[src/rtl/mmio_timer_pkg.sv]
// Shared definitions for the memory-mapped down-counter timer:
// FSM encodings, register offsets, CTRL bit positions and mode codes.
package timer_defs;

   typedef enum logic [1:0] {
      IDLE = 2'd0,
      LOAD = 2'd1,
      CNT  = 2'd2,
      INT  = 2'd3
   } timer_state_t;

   localparam logic [1:0] OFF_CTRL   = 2'd0;
   localparam logic [1:0] OFF_PRESET = 2'd1;
   localparam logic [1:0] OFF_COUNT  = 2'd2;

   localparam int EN      = 0;
   localparam int MODE_LO = 1;
   localparam int MODE_HI = 2;
   localparam int IM      = 3;

   localparam logic [1:0] MODE_ONESHOT = 2'b00;
   localparam logic [1:0] MODE_RELOAD  = 2'b01;

endpackage

[src/rtl/mmio_timer.sv]
// Programmable down-counter timer on the CPU data-memory bus with a level
// interrupt toward CP0. The FSM state is exported on state_dbg.
module mmio_timer
   import timer_defs::*;
#(
   parameter int CNT_W = 32
) (
   input  logic             clk,
   input  logic             rst,
   input  logic [1:0]       addr,
   input  logic             we,
   input  logic [CNT_W-1:0] din,
   output logic [CNT_W-1:0] dout,
   output logic             irq,
   output logic [1:0]       state_dbg
);

   localparam logic [CNT_W-1:0] ONE = {{(CNT_W-1){1'b0}}, 1'b1};

   timer_state_t     state, state_n;
   logic [3:0]       ctrl, ctrl_n;
   logic [CNT_W-1:0] preset, preset_n;
   logic [CNT_W-1:0] count, count_n;
   logic             irq_pend, irq_pend_n;
   logic             pend_set, pend_clr;
   logic             ctrl_wr;

   assign ctrl_wr = we && (addr == OFF_CTRL);

   always_ff @(posedge clk or negedge rst) begin
      if (!rst) begin
         state    <= IDLE;
         ctrl     <= 4'h0;
         preset   <= '0;
         count    <= '0;
         irq_pend <= 1'b0;
      end else begin
         state    <= state_n;
         ctrl     <= ctrl_n;
         preset   <= preset_n;
         count    <= count_n;
         irq_pend <= irq_pend_n;
      end
   end

   always_comb begin
      state_n    = state;
      ctrl_n     = ctrl;
      preset_n   = preset;
      count_n    = count;
      irq_pend_n = irq_pend;
      pend_set   = 1'b0;
      pend_clr   = 1'b0;

      case (state)
         IDLE: if (ctrl[EN]) state_n = LOAD;
         LOAD: begin
            count_n = preset;
            state_n = CNT;
         end
         CNT: begin
            // COUNT of 0 or 1 both expire here, so PRESET=0 acts like PRESET=1
            if (ctrl[EN]) begin
               if (count > ONE) begin
                  count_n = count - ONE;
               end else begin
                  count_n  = '0;
                  pend_set = 1'b1;
                  state_n  = INT;
               end
            end
         end
         INT: begin
            if (ctrl[MODE_HI:MODE_LO] == MODE_RELOAD) begin
               pend_clr = 1'b1;
               state_n  = LOAD;
            end else begin
               ctrl_n[EN] = 1'b0;
               state_n    = IDLE;
            end
         end
         default: state_n = IDLE;
      endcase

      // Bus writes are applied after the FSM so the CPU value wins for CTRL
      if (ctrl_wr) begin
         ctrl_n   = din[3:0];
         pend_clr = 1'b1;
      end
      if (we && (addr == OFF_PRESET)) preset_n = din;

      if (pend_set)      irq_pend_n = 1'b1;
      else if (pend_clr) irq_pend_n = 1'b0;
   end

   always_comb begin
      dout = '0;
      case (addr)
         OFF_CTRL:   dout = {{(CNT_W-4){1'b0}}, ctrl};
         OFF_PRESET: dout = preset;
         OFF_COUNT:  dout = count;
         default:    dout = '0;
      endcase
   end

   assign irq       = irq_pend & ctrl[IM];
   assign state_dbg = state;

endmodule
[config.mk]
export PLATFORM = asap7
export DESIGN_NAME = mmio_timer
export DESIGN_NICKNAME = d
export VERILOG_FILES = /design/src/rtl/mmio_timer_pkg.sv /design/src/rtl/mmio_timer.sv
export SDC_FILE = /design/constraint.sdc
export NUM_CORES = 1
export LEC_CHECK = 0
export ABC_CLOCK_PERIOD_IN_PS = 200
export BUFFER_PORTS_ARGS = -buffer_cell BUFx4_ASAP7_75t_R
export CAP_MARGIN = 40
export CORE_ASPECT_RATIO = 0.7
export CORE_MARGIN = 0.75
export CORE_UTILIZATION = 40
export CORNER = BC
export DETAILED_ROUTE_END_ITERATION = 12
export PLACE_DENSITY_LB_ADDON = 0.05
export SLEW_MARGIN = 20
export SYNTH_ARGS = -nofsm -noshare
export SYNTH_HDL_FRONTEND = slang
export SYNTH_SLANG_ARGS = --single-unit
[constraint.sdc]
# times in ps, capacitances in fF
create_clock -name clk -period 200 [get_ports clk]
set_input_delay 20 -clock clk [delete_from_list [all_inputs] [get_ports clk]]
set_output_delay 20 -clock clk [all_outputs]
set_load 5 [all_outputs]
==> results.tsv, run 1 <==
metric	value	unit
initialDrtViolationCount	136	
grt_pass1_wl	2830	um
drt_wl_total	1790	um
violations	negative setup slack	
ys_seq_elements	71	
reg2regPathDepth	6	
worstReg2RegStart	count[6]$_DFFE_PN0P_	
grt_max_degree	72	
wl_per_cell	2.14	um
max_clock_freq	4940	MHz
status	finished, violations left	
peakVddDrop	0.0124	V
cp.arrival	246	ps
finalSetupTns	-24.2	ps
worst_ep_required_time	243	ps
min_period	203	ps
nets	790	
layout_common_cells	BUFx4, AO21x1, DFFASRHQNx1, TIEHIx1, BUFx2	
synth_ff_type	DFFASRHQNx1	
dieHeight	12.6	um
ios	72	
synthCells	507	
core	170	um2
gr-usage-all-layers	10.1	%
drive_gt1_share	39.1	%
drt-pass1-iter-count	3	
routed-via-count	6004	
synth_comb_area_leader	compound AO/OA/AOI/OAI gates	
synth-xor-area-share	0.229	%
clk_pin_slew_worst_paths	17	ps
fp-row-count	40	
setup_slack	-2.51	ps
cellLeakagePower	48.6	nW
cts_tree	built	
fin_util	54.6	%
cp-start-kind	register	
worstSetupPathType	reg2reg	
via_per_inst	7.16	
cts_buffer_depth	2	
synthSimpleGateAreaFrac	23.7	%
wl_m4	136	um
post-route-period-util	101	%
relSlewSlack	51.9	%
final_hold_viol_count	0	
routed-wl-m3	819	um
whs	3.15	ps
synth_compound_area_share	29.2	%
start_util	41.2	%
cts_sinks	71	
critPathMaxFanout	7	
grt_pass1_vias	5598	
synth_fa_ha_area_share	0	%
power_density	36900	nW/um2
ys_async_sr_fraction	100	%
antenna_cells	0	
maxCapViolCount	0	
synth_area_per_cell	0.138	um2
worstMarginPinSlew	154	ps
overflow	0	
yosysSeqAreaShare	38.4	%
die_area	218	um2
gp_congestion	0.576	
place_hpwl	1250	um
reg2reg_slack	-3	ps
regToRegEndpoint	count[10]$_DFFE_PN0P_	
rsz0062_at_grt	true	
ant_nets	0	
final_common_cell	BUFx4	
cts_buffers	9	
crit_path_end_kind	register	
finalMaxSlewViolations	0	
wl_m2	802	um
netlist_area	70.1	um2
post-route-drc-count	0	
fin_skew	3.50	ps
root_buffer	BUFx4	
hold_class	in2async	
yosysUniqueCellTypes	33	
yosysWarnings	1	
area_delta_synth_final	32.7	%
die_w	17.3	um
clock_latency	49	ps
port_buffers	71	
setup_viol	18	
htreeDepth	3	
cell type report:
cell class / instances / area (um2)
tie cells: 71 / 3.11
well taps: 80 / 2.33
clock buffers: 15 / 1.94
repair buffers: 223 / 20.5
flip-flops and latches: 71 / 26.9
inverters: 16 / 0.714
clock inverters: 1 / 0.0729
fillers: 927 / 77.2
multi-input cells: 361 / 37.5
report_power, final:
part / switching [mW] / leakage, nW / internal [mW]
clock: 0.195 / 1.66 / 0.245
sequential: 0.193 / 8.33 / 0.769
combinational: 1.04 / 38.7 / 0.994
logic make-up after synthesis:
kind of cell,Yosys count
compound gates,184
simple gates,176
buf+inv,74
flops,71
xor+xnor,1
other cells,1
flip-flops by register name, indices dropped and copies added (netlist names):
name / flops
state_dbg: 2
ctrl: 4
count: 32
preset: 32
irq_pend: 1
what timing repair did:
item,in CTS,in global routing
hold endpoints to repair,41,8
setup buffers,2,2
resized for setup,2,4
pin swaps,1,6
gates cloned,0,1
endpoints found under the setup margin,8,29
hold buffers,61,6
through the flow:
stage | power (mW) | instance area, um2 | setup WS, ps | cells
after global placement | 2.92 | 85.4 | 2.76 | 750
after CTS | 3.42 | 92.3 | -2.02 | 829
after floorplan | 2.51 | 73.2 | -15.0 | 577
final | 3.43 | 93.1 | -2.51 | 838
after global routing | 3.56 | 93.1 | -8.16 | 838
after detailed placement | 2.94 | 85.4 | 1.64 | 750
Yosys cell counts, types with 2 or more instances:
cell type,count,share of area [%]
AO21x1,73,9.1
AND4x1,27,3.9
NAND2x1,55,6.9
BUFx2,44,4.6
OA211x2,14,2.3
AND5x1,8,1.3
AOI221x1,2,0.58
OR3x1,4,0.50
OAI21x1,4,0.67
OAI22x1,35,7.3
BUFx3,2,0.25
BUFx6f,9,1.9
DFFASRHQNx1,71,38
NOR2x1,46,5.7
AOI21x1,14,2.3
BUFx4f,2,0.33
INVx1,16,1.0
AO32x1,23,3.8
AND3x1,12,1.5
NAND3x1,3,0.69
AND4x2,2,0.33
OA21x2,17,2.5
AND2x2,14,1.7
how the worst max path moves through the flow:
stage                                     start                    end  slack (ps)  cells past startpoint
after floorplan           count[24]$_DFFE_PN0P_  count[12]$_DFFE_PN0P_         -15                      7
after global placement     count[8]$_DFFE_PN0P_  count[29]$_DFFE_PN0P_           3                      7
after detailed placement   count[8]$_DFFE_PN0P_   count[7]$_DFFE_PN0P_           2                      6
after CTS                  count[8]$_DFFE_PN0P_  count[14]$_DFFE_PN0P_          -2                      6
after global routing       count[6]$_DFFE_PN0P_  count[25]$_DFFE_PN0P_          -8                      6
final                      count[6]$_DFFE_PN0P_  count[10]$_DFFE_PN0P_          -3                      6
per-layer routing:
| metal | GRT usage (%) | part of all wire [%] |
|---|---|---|
| M2 | 26.3 | 45 |
| M3 | 18.3 | 46 |
| M4 | 2.65 | 7.6 |
| M5 | 2.29 | 1.9 |
| M6 | 0 | 0 |
| M7 | 0 | 0 |
worst max-delay path, stage by stage (launching register included):
cell and delay, ps:
DFFASRHQNx1 51, AND5x1 34, AND4x1 24, AND4x2 29, NOR2x2 15, BUFx4f 21
AO32x1 22
Note: power is estimated with default switching activity, not from simulation.
==> run 2, diff against run 1 <==
==> constraint.sdc (replaced) <==
# times in ps, capacitances in fF
create_clock -name clk -period 200 [get_ports clk]
set_input_delay 0 -clock clk [delete_from_list [all_inputs] [get_ports clk]]
set_output_delay 0 -clock clk [all_outputs]
set_load 5 [all_outputs]
==> results.tsv, run 2 (synthesized netlist as in run 1, its figures left out) <==
metric	value	unit	change
status	finished, violations left		unchanged
violations	negative setup slack		unchanged
final_area	97.0	um2	was 93.1 um2
final_hold_viol_count	0		unchanged
post-route-drc-count	0		unchanged
finalMaxSlewViolations	0		unchanged
setup_slack	-0.293	ps	was -2.51 ps
clock_latency	48	ps	was 49 ps
cellLeakagePower	51.2	nW	was 48.6 nW
wl_per_cell	2.11	um	was 2.14 um
n_fill_cell	955		was 927
fin_skew	3.41	ps	was 3.50 ps
top_regs	count: 32 flops, preset: 32 flops, ctrl: 4 flops		unchanged
cp.arrival	243	ps	was 246 ps
worstMarginPinSlew	87.8	ps	was 154 ps
crit_chain	AND5x1 > AND4x1 > AND4x2 > NOR2x2 > BUFx6f > AO32x1		was AND5x1 > AND4x1 > AND4x2 > NOR2x2 > BUFx4f > AO32x1
reg2reg_slack	-0.3	ps	was -3 ps
min_period	200	ps	was 203 ps
gr-usage-all-layers	10.4	%	was 10.1%
worstSetupPathType	reg2reg		unchanged
place_area	85.4	um2	unchanged
nets	834		was 790
grt_pass1_wl	2930	um	was 2830 um
routed-via-count	6298		was 6004
die_w	17.3	um	unchanged
area_delta_synth_final	38.2	%	was 32.7%
via_per_inst	7.14		was 7.16
cp-start-kind	register		unchanged
initialDrtViolationCount	181		was 136
peakVddDrop	0.0155	V	was 0.0124 V
maxCapViolCount	0		unchanged
dieHeight	12.6	um	unchanged
power_density	35800	nW/um2	was 36900 nW/um2
worst_ep_required_time	243	ps	about the same
clk_pin_slew_worst_paths	18	ps	was 17 ps
worstReg2RegStart	count[8]$_DFFE_PN0P_		was count[6]$_DFFE_PN0P_
cts_buffer_depth	2		unchanged
setup_viol	2		was 18
critPathMaxStageDelay	50	ps	was 51 ps
crit_path_end_kind	register		unchanged
fin_util	56.9	%	was 54.6%
antenna_cells	0		unchanged
final_common_cell	BUFx2		was BUFx4
overflow	0		unchanged
dp_slack	2.04	ps	was 1.64 ps
drt_wl_total	1870	um	was 1790 um
stdcell_count	882		was 838
htreeDepth	3		unchanged
rsz0062_at_grt	true		unchanged
port_buffers	71		unchanged
cp_slowest_cell	DFFASRHQNx1		unchanged
hold_class	in2async		unchanged
die_area	218	um2	unchanged
drt-pass1-iter-count	4		was 3
whs	1.92	ps	was 3.15 ps
cts_sinks	71		unchanged
relSlewSlack	72.6	%	was 51.9%
place_hpwl	1220	um	was 1250 um
grt_max_degree	65		was 72
ios	72		unchanged
reg2regPathDepth	6		unchanged
critPathMaxFanout	14		was 7
cts_buffers	9		unchanged
place_inst	746		was 750
regToRegEndpoint	count[14]$_DFFE_PN0P_		was count[10]$_DFFE_PN0P_
post-route-period-util	100	%	was 101%
core	170	um2	unchanged
gp_congestion	0.562		was 0.576
cts_tree	built		unchanged
start_util	41.2	%	unchanged
fp-row-count	40		unchanged
grt_pass1_vias	5890		was 5598
root_buffer	BUFx4		unchanged
drive_gt1_share	42.9	%	was 39.1%
ant_nets	0		unchanged
layout_common_cells	BUFx2, BUFx4, AO21x1		was BUFx4, AO21x1, DFFASRHQNx1, TIEHIx1, BUFx2
max_clock_freq	4990	MHz	was 4940 MHz
run 2: changes by cell type in the layout (fill, tap and decap cells not counted), moves of 2 or more:
cell     change
BUFx3        +3
BUFx16f      +2
AND4x2       +2
AND4x1       -2
BUFx12       -2
BUFx4f       -2
BUFx2       +40
run 2: stage by stage:
stage / TNS, ps / total power [mW]
floorplan: -289 / 2.51
global placement: 0 / 2.92
detailed placement: 0 / 2.94
CTS: 0 / 3.42
global route: -60.3 / 3.59
finish: -0.307 / 3.47
run 2: layout make-up:
type | instances | area [um2] | area share [%]
multi-input cells | 361 | 37.7 | 38.9
flip-flops and latches | 71 | 26.9 | 27.8
repair buffers | 267 | 24.5 | 25.2
tie cells | 71 | 3.11 | 3.20
well taps | 80 | 2.33 | 2.41
clock buffers | 12 | 1.40 | 1.44
inverters | 16 | 0.714 | 0.737
clock inverters | 4 | 0.335 | 0.346
run 2: routing by layer:
metal	part of all wire, %	GRT usage (%)	wire length [um]	vias to the layer above
M1	-	-	-	2349
M2	42	26.4	789	3534
M3	46	19.5	863	365
M4	9.4	3.17	176	50
M5	1.9	2.05	36	0
M6	0	0	0	0
M7	0	0	0	-
run 2: where the power goes:
| group | switching (mW) | internal, mW |
|---|---|---|
| sequential | 0.193 | 0.768 |
| combinational | 1.07 | 1.05 |
| clock | 0.211 | 0.182 |
| total | 1.47 | 2.00 |
run 2: critical path, delay by kind of cell, from the launching register on:
family                 cells  cell delay [ps]
AOI/OAI and AO/OA          1               25
and+or+nand+nor            4               98
DFF                        1               50
buffers and inverters      1               19
run 2: timing repair:
item	CTS	global route
setup endpoints to repair	12	25
gates resized for setup	2	3
setup buffers	3	7
hold buffers	108	0
endpoints found under the hold margin	107	0
pin swaps	2	9
run 2: worst max path at each step:
stage	from	endpoint	slack (ps)	depth (start not counted)
floorplan	count[24]$_DFFE_PN0P_	count[12]$_DFFE_PN0P_	-15	7
global placement	count[3]$_DFFE_PN0P_	count[11]$_DFFE_PN0P_	3	6
detailed placement	count[8]$_DFFE_PN0P_	count[29]$_DFFE_PN0P_	2	7
CTS	count[7]$_DFFE_PN0P_	count[14]$_DFFE_PN0P_	0.1	6
global route	count[8]$_DFFE_PN0P_	count[14]$_DFFE_PN0P_	-6	6
finish	count[8]$_DFFE_PN0P_	count[14]$_DFFE_PN0P_	-0.3	6
==> run 3, diff against run 2 <==
--- a/config.mk
+++ b/config.mk
@@ -13,6 +13,7 @@
 export CORE_UTILIZATION = 40
 export CORNER = BC
 export DETAILED_ROUTE_END_ITERATION = 12
+export MAX_ROUTING_LAYER = M5
 export PLACE_DENSITY_LB_ADDON = 0.05
 export SLEW_MARGIN = 20
 export SYNTH_ARGS = -nofsm -noshare
==> results.tsv, run 3 (synthesized netlist as in run 1, its figures left out) <==
metric	value	unit	change
drt_wl_total	1860	um	was 1870 um
relSlewSlack	70.7	%	was 72.6%
die_area	218	um2	unchanged
cts_buffers	9		unchanged
max_clock_freq	4920	MHz	was 4990 MHz
cts_buffer_depth	2		unchanged
antenna_cells	0		unchanged
post-route-period-util	102	%	was 100%
power_density	35700	nW/um2	was 35800 nW/um2
cp-start-kind	register		unchanged
grt_pass1_vias	5910		was 5890
setup_viol	21		was 2
fin_skew	3.50	ps	was 3.41 ps
place_inst	746		unchanged
ant_nets	0		unchanged
dieHeight	12.6	um	unchanged
min_period	203	ps	was 200 ps
die_w	17.3	um	unchanged
peakVddDrop	0.0122	V	was 0.0155 V
core	170	um2	unchanged
via_per_inst	7.16		was 7.14
final_common_cell	BUFx2		unchanged
setup_slack	-3.09	ps	was -0.293 ps
cts_sinks	71		unchanged
grt_max_degree	65		unchanged
critPathMaxFanout	6		was 14
clk_pin_slew_worst_paths	19	ps	was 18 ps
start_util	41.2	%	unchanged
overflow	0		unchanged
status	finished, violations left		unchanged
finalSetupTns	-40.2	ps	was -0.307 ps
clock_latency	48	ps	about the same
drt-pass1-iter-count	4		unchanged
cellLeakagePower	51.3	nW	was 51.2 nW
cp.arrival	247	ps	was 243 ps
final_hold_viol_count	0		unchanged
port_buffers	71		unchanged
nets	832		was 834
root_buffer	BUFx4		unchanged
top_regs	count: 32 flops, preset: 32 flops, ctrl: 4 flops		unchanged
initialDrtViolationCount	119		was 181
htreeDepth	3		unchanged
crit_path_end_kind	register		unchanged
fp-row-count	40		unchanged
finalMaxSlewViolations	0		unchanged
worst_ep_required_time	244	ps	was 243 ps
rsz0062_at_grt	true		unchanged
worstSetupPathType	reg2reg		unchanged
grt_pass1_wl	2950	um	was 2930 um
cts_tree	built		unchanged
gr-usage-all-layers	13.6	%	was 10.4%
final_area	97.1	um2	was 97.0 um2
stdcell_count	880		was 882
worstMarginPinSlew	93.9	ps	was 87.8 ps
drive_gt1_share	42.8	%	was 42.9%
whs	1.99	ps	was 1.92 ps
place_area	85.4	um2	unchanged
maxCapViolCount	0		unchanged
violations	negative setup slack		unchanged
ios	72		unchanged
layout_common_cells	BUFx2, BUFx4, AO21x1		unchanged
post-route-drc-count	0		unchanged
hold_class	in2async		unchanged
place_hpwl	1220	um	about the same
area_delta_synth_final	38.4	%	was 38.2%
wl_per_cell	2.11	um	about the same
gp_congestion	0.626		was 0.562
routed-via-count	6300		was 6298
==> run 3: critical path, cell delays in order (launching register included) <==
cell,delay (ps)
DFFASRHQNx1,51
AND5x1,35
AND4x1,24
AND4x2,29
NOR2x2,15
BUFx4f,21
AO32x1,22
==> run 3: worst paths after layout <==
kind                       cells after the start                     end  slack [ps]              startpoint
max                                            6   count[21]$_DFFE_PN0P_          -3    count[8]$_DFFE_PN0P_
max reg2reg                                    6   count[21]$_DFFE_PN0P_          -3    count[8]$_DFFE_PN0P_
max in group asynchronous                      7  preset[30]$_DFFE_PN0P_         114                     rst
min                                            5   count[27]$_DFFE_PN0P_           2                     rst
min in group clk                               5  preset[17]$_DFFE_PN0P_           4                 din[17]
min reg2reg                                    1   count[31]$_DFFE_PN0P_          46  preset[31]$_DFFE_PN0P_
==> run 3: what timing repair did <==
| item | CTS | global route |
|---|---|---|
| hold buffers | 108 | 0 |
| setup buffers | 2 | 5 |
| endpoints found under the hold margin | 107 | 0 |
| gates cloned | 0 | 1 |
| endpoints found under the setup margin | 20 | 28 |
| pin swaps | 1 | 9 |
| resized for setup | 2 | 9 |
==> run 3: through the flow <==
step / worst slack [ps] / total power [mW] / utilization, %
floorplan: -15.0 / 2.51 / -
global placement: 2.71 / 2.92 / 50.2
detailed placement: 1.26 / 2.94 / 50.2
CTS: -2.73 / 3.42 / 56.0
global route: -7.66 / 3.59 / 57.0
finish: -3.09 / 3.47 / 57.0
==> run 3: layer usage <==
metal	vias up	GRT usage [%]	wire (um)
M1	2345	-	-
M2	3484	26.1	768
M3	418	19.9	865
M4	53	3.31	191
M5	0	2.03	34
M6	0	-	0
M7	-	-	0
==> run 3: power by group <==
group / total, mW / switching [mW] / leakage [nW] / internal (mW)
Combinational: 2.11 / 1.07 / 41.6 / 1.05
Clock: 0.391 / 0.210 / 1.35 / 0.182
Sequential: 0.960 / 0.192 / 8.33 / 0.768
==> run 3: final cells by class <==
type / instances / area (um2)
tie cells: 71 / 3.11
inverters: 16 / 0.714
repair buffers: 265 / 24.4
well taps: 80 / 2.33
clock buffers: 12 / 1.40
flip-flops and latches: 71 / 26.9
clock inverters: 4 / 0.335
multi-input cells: 361 / 37.9
fillers: 968 / 73.2
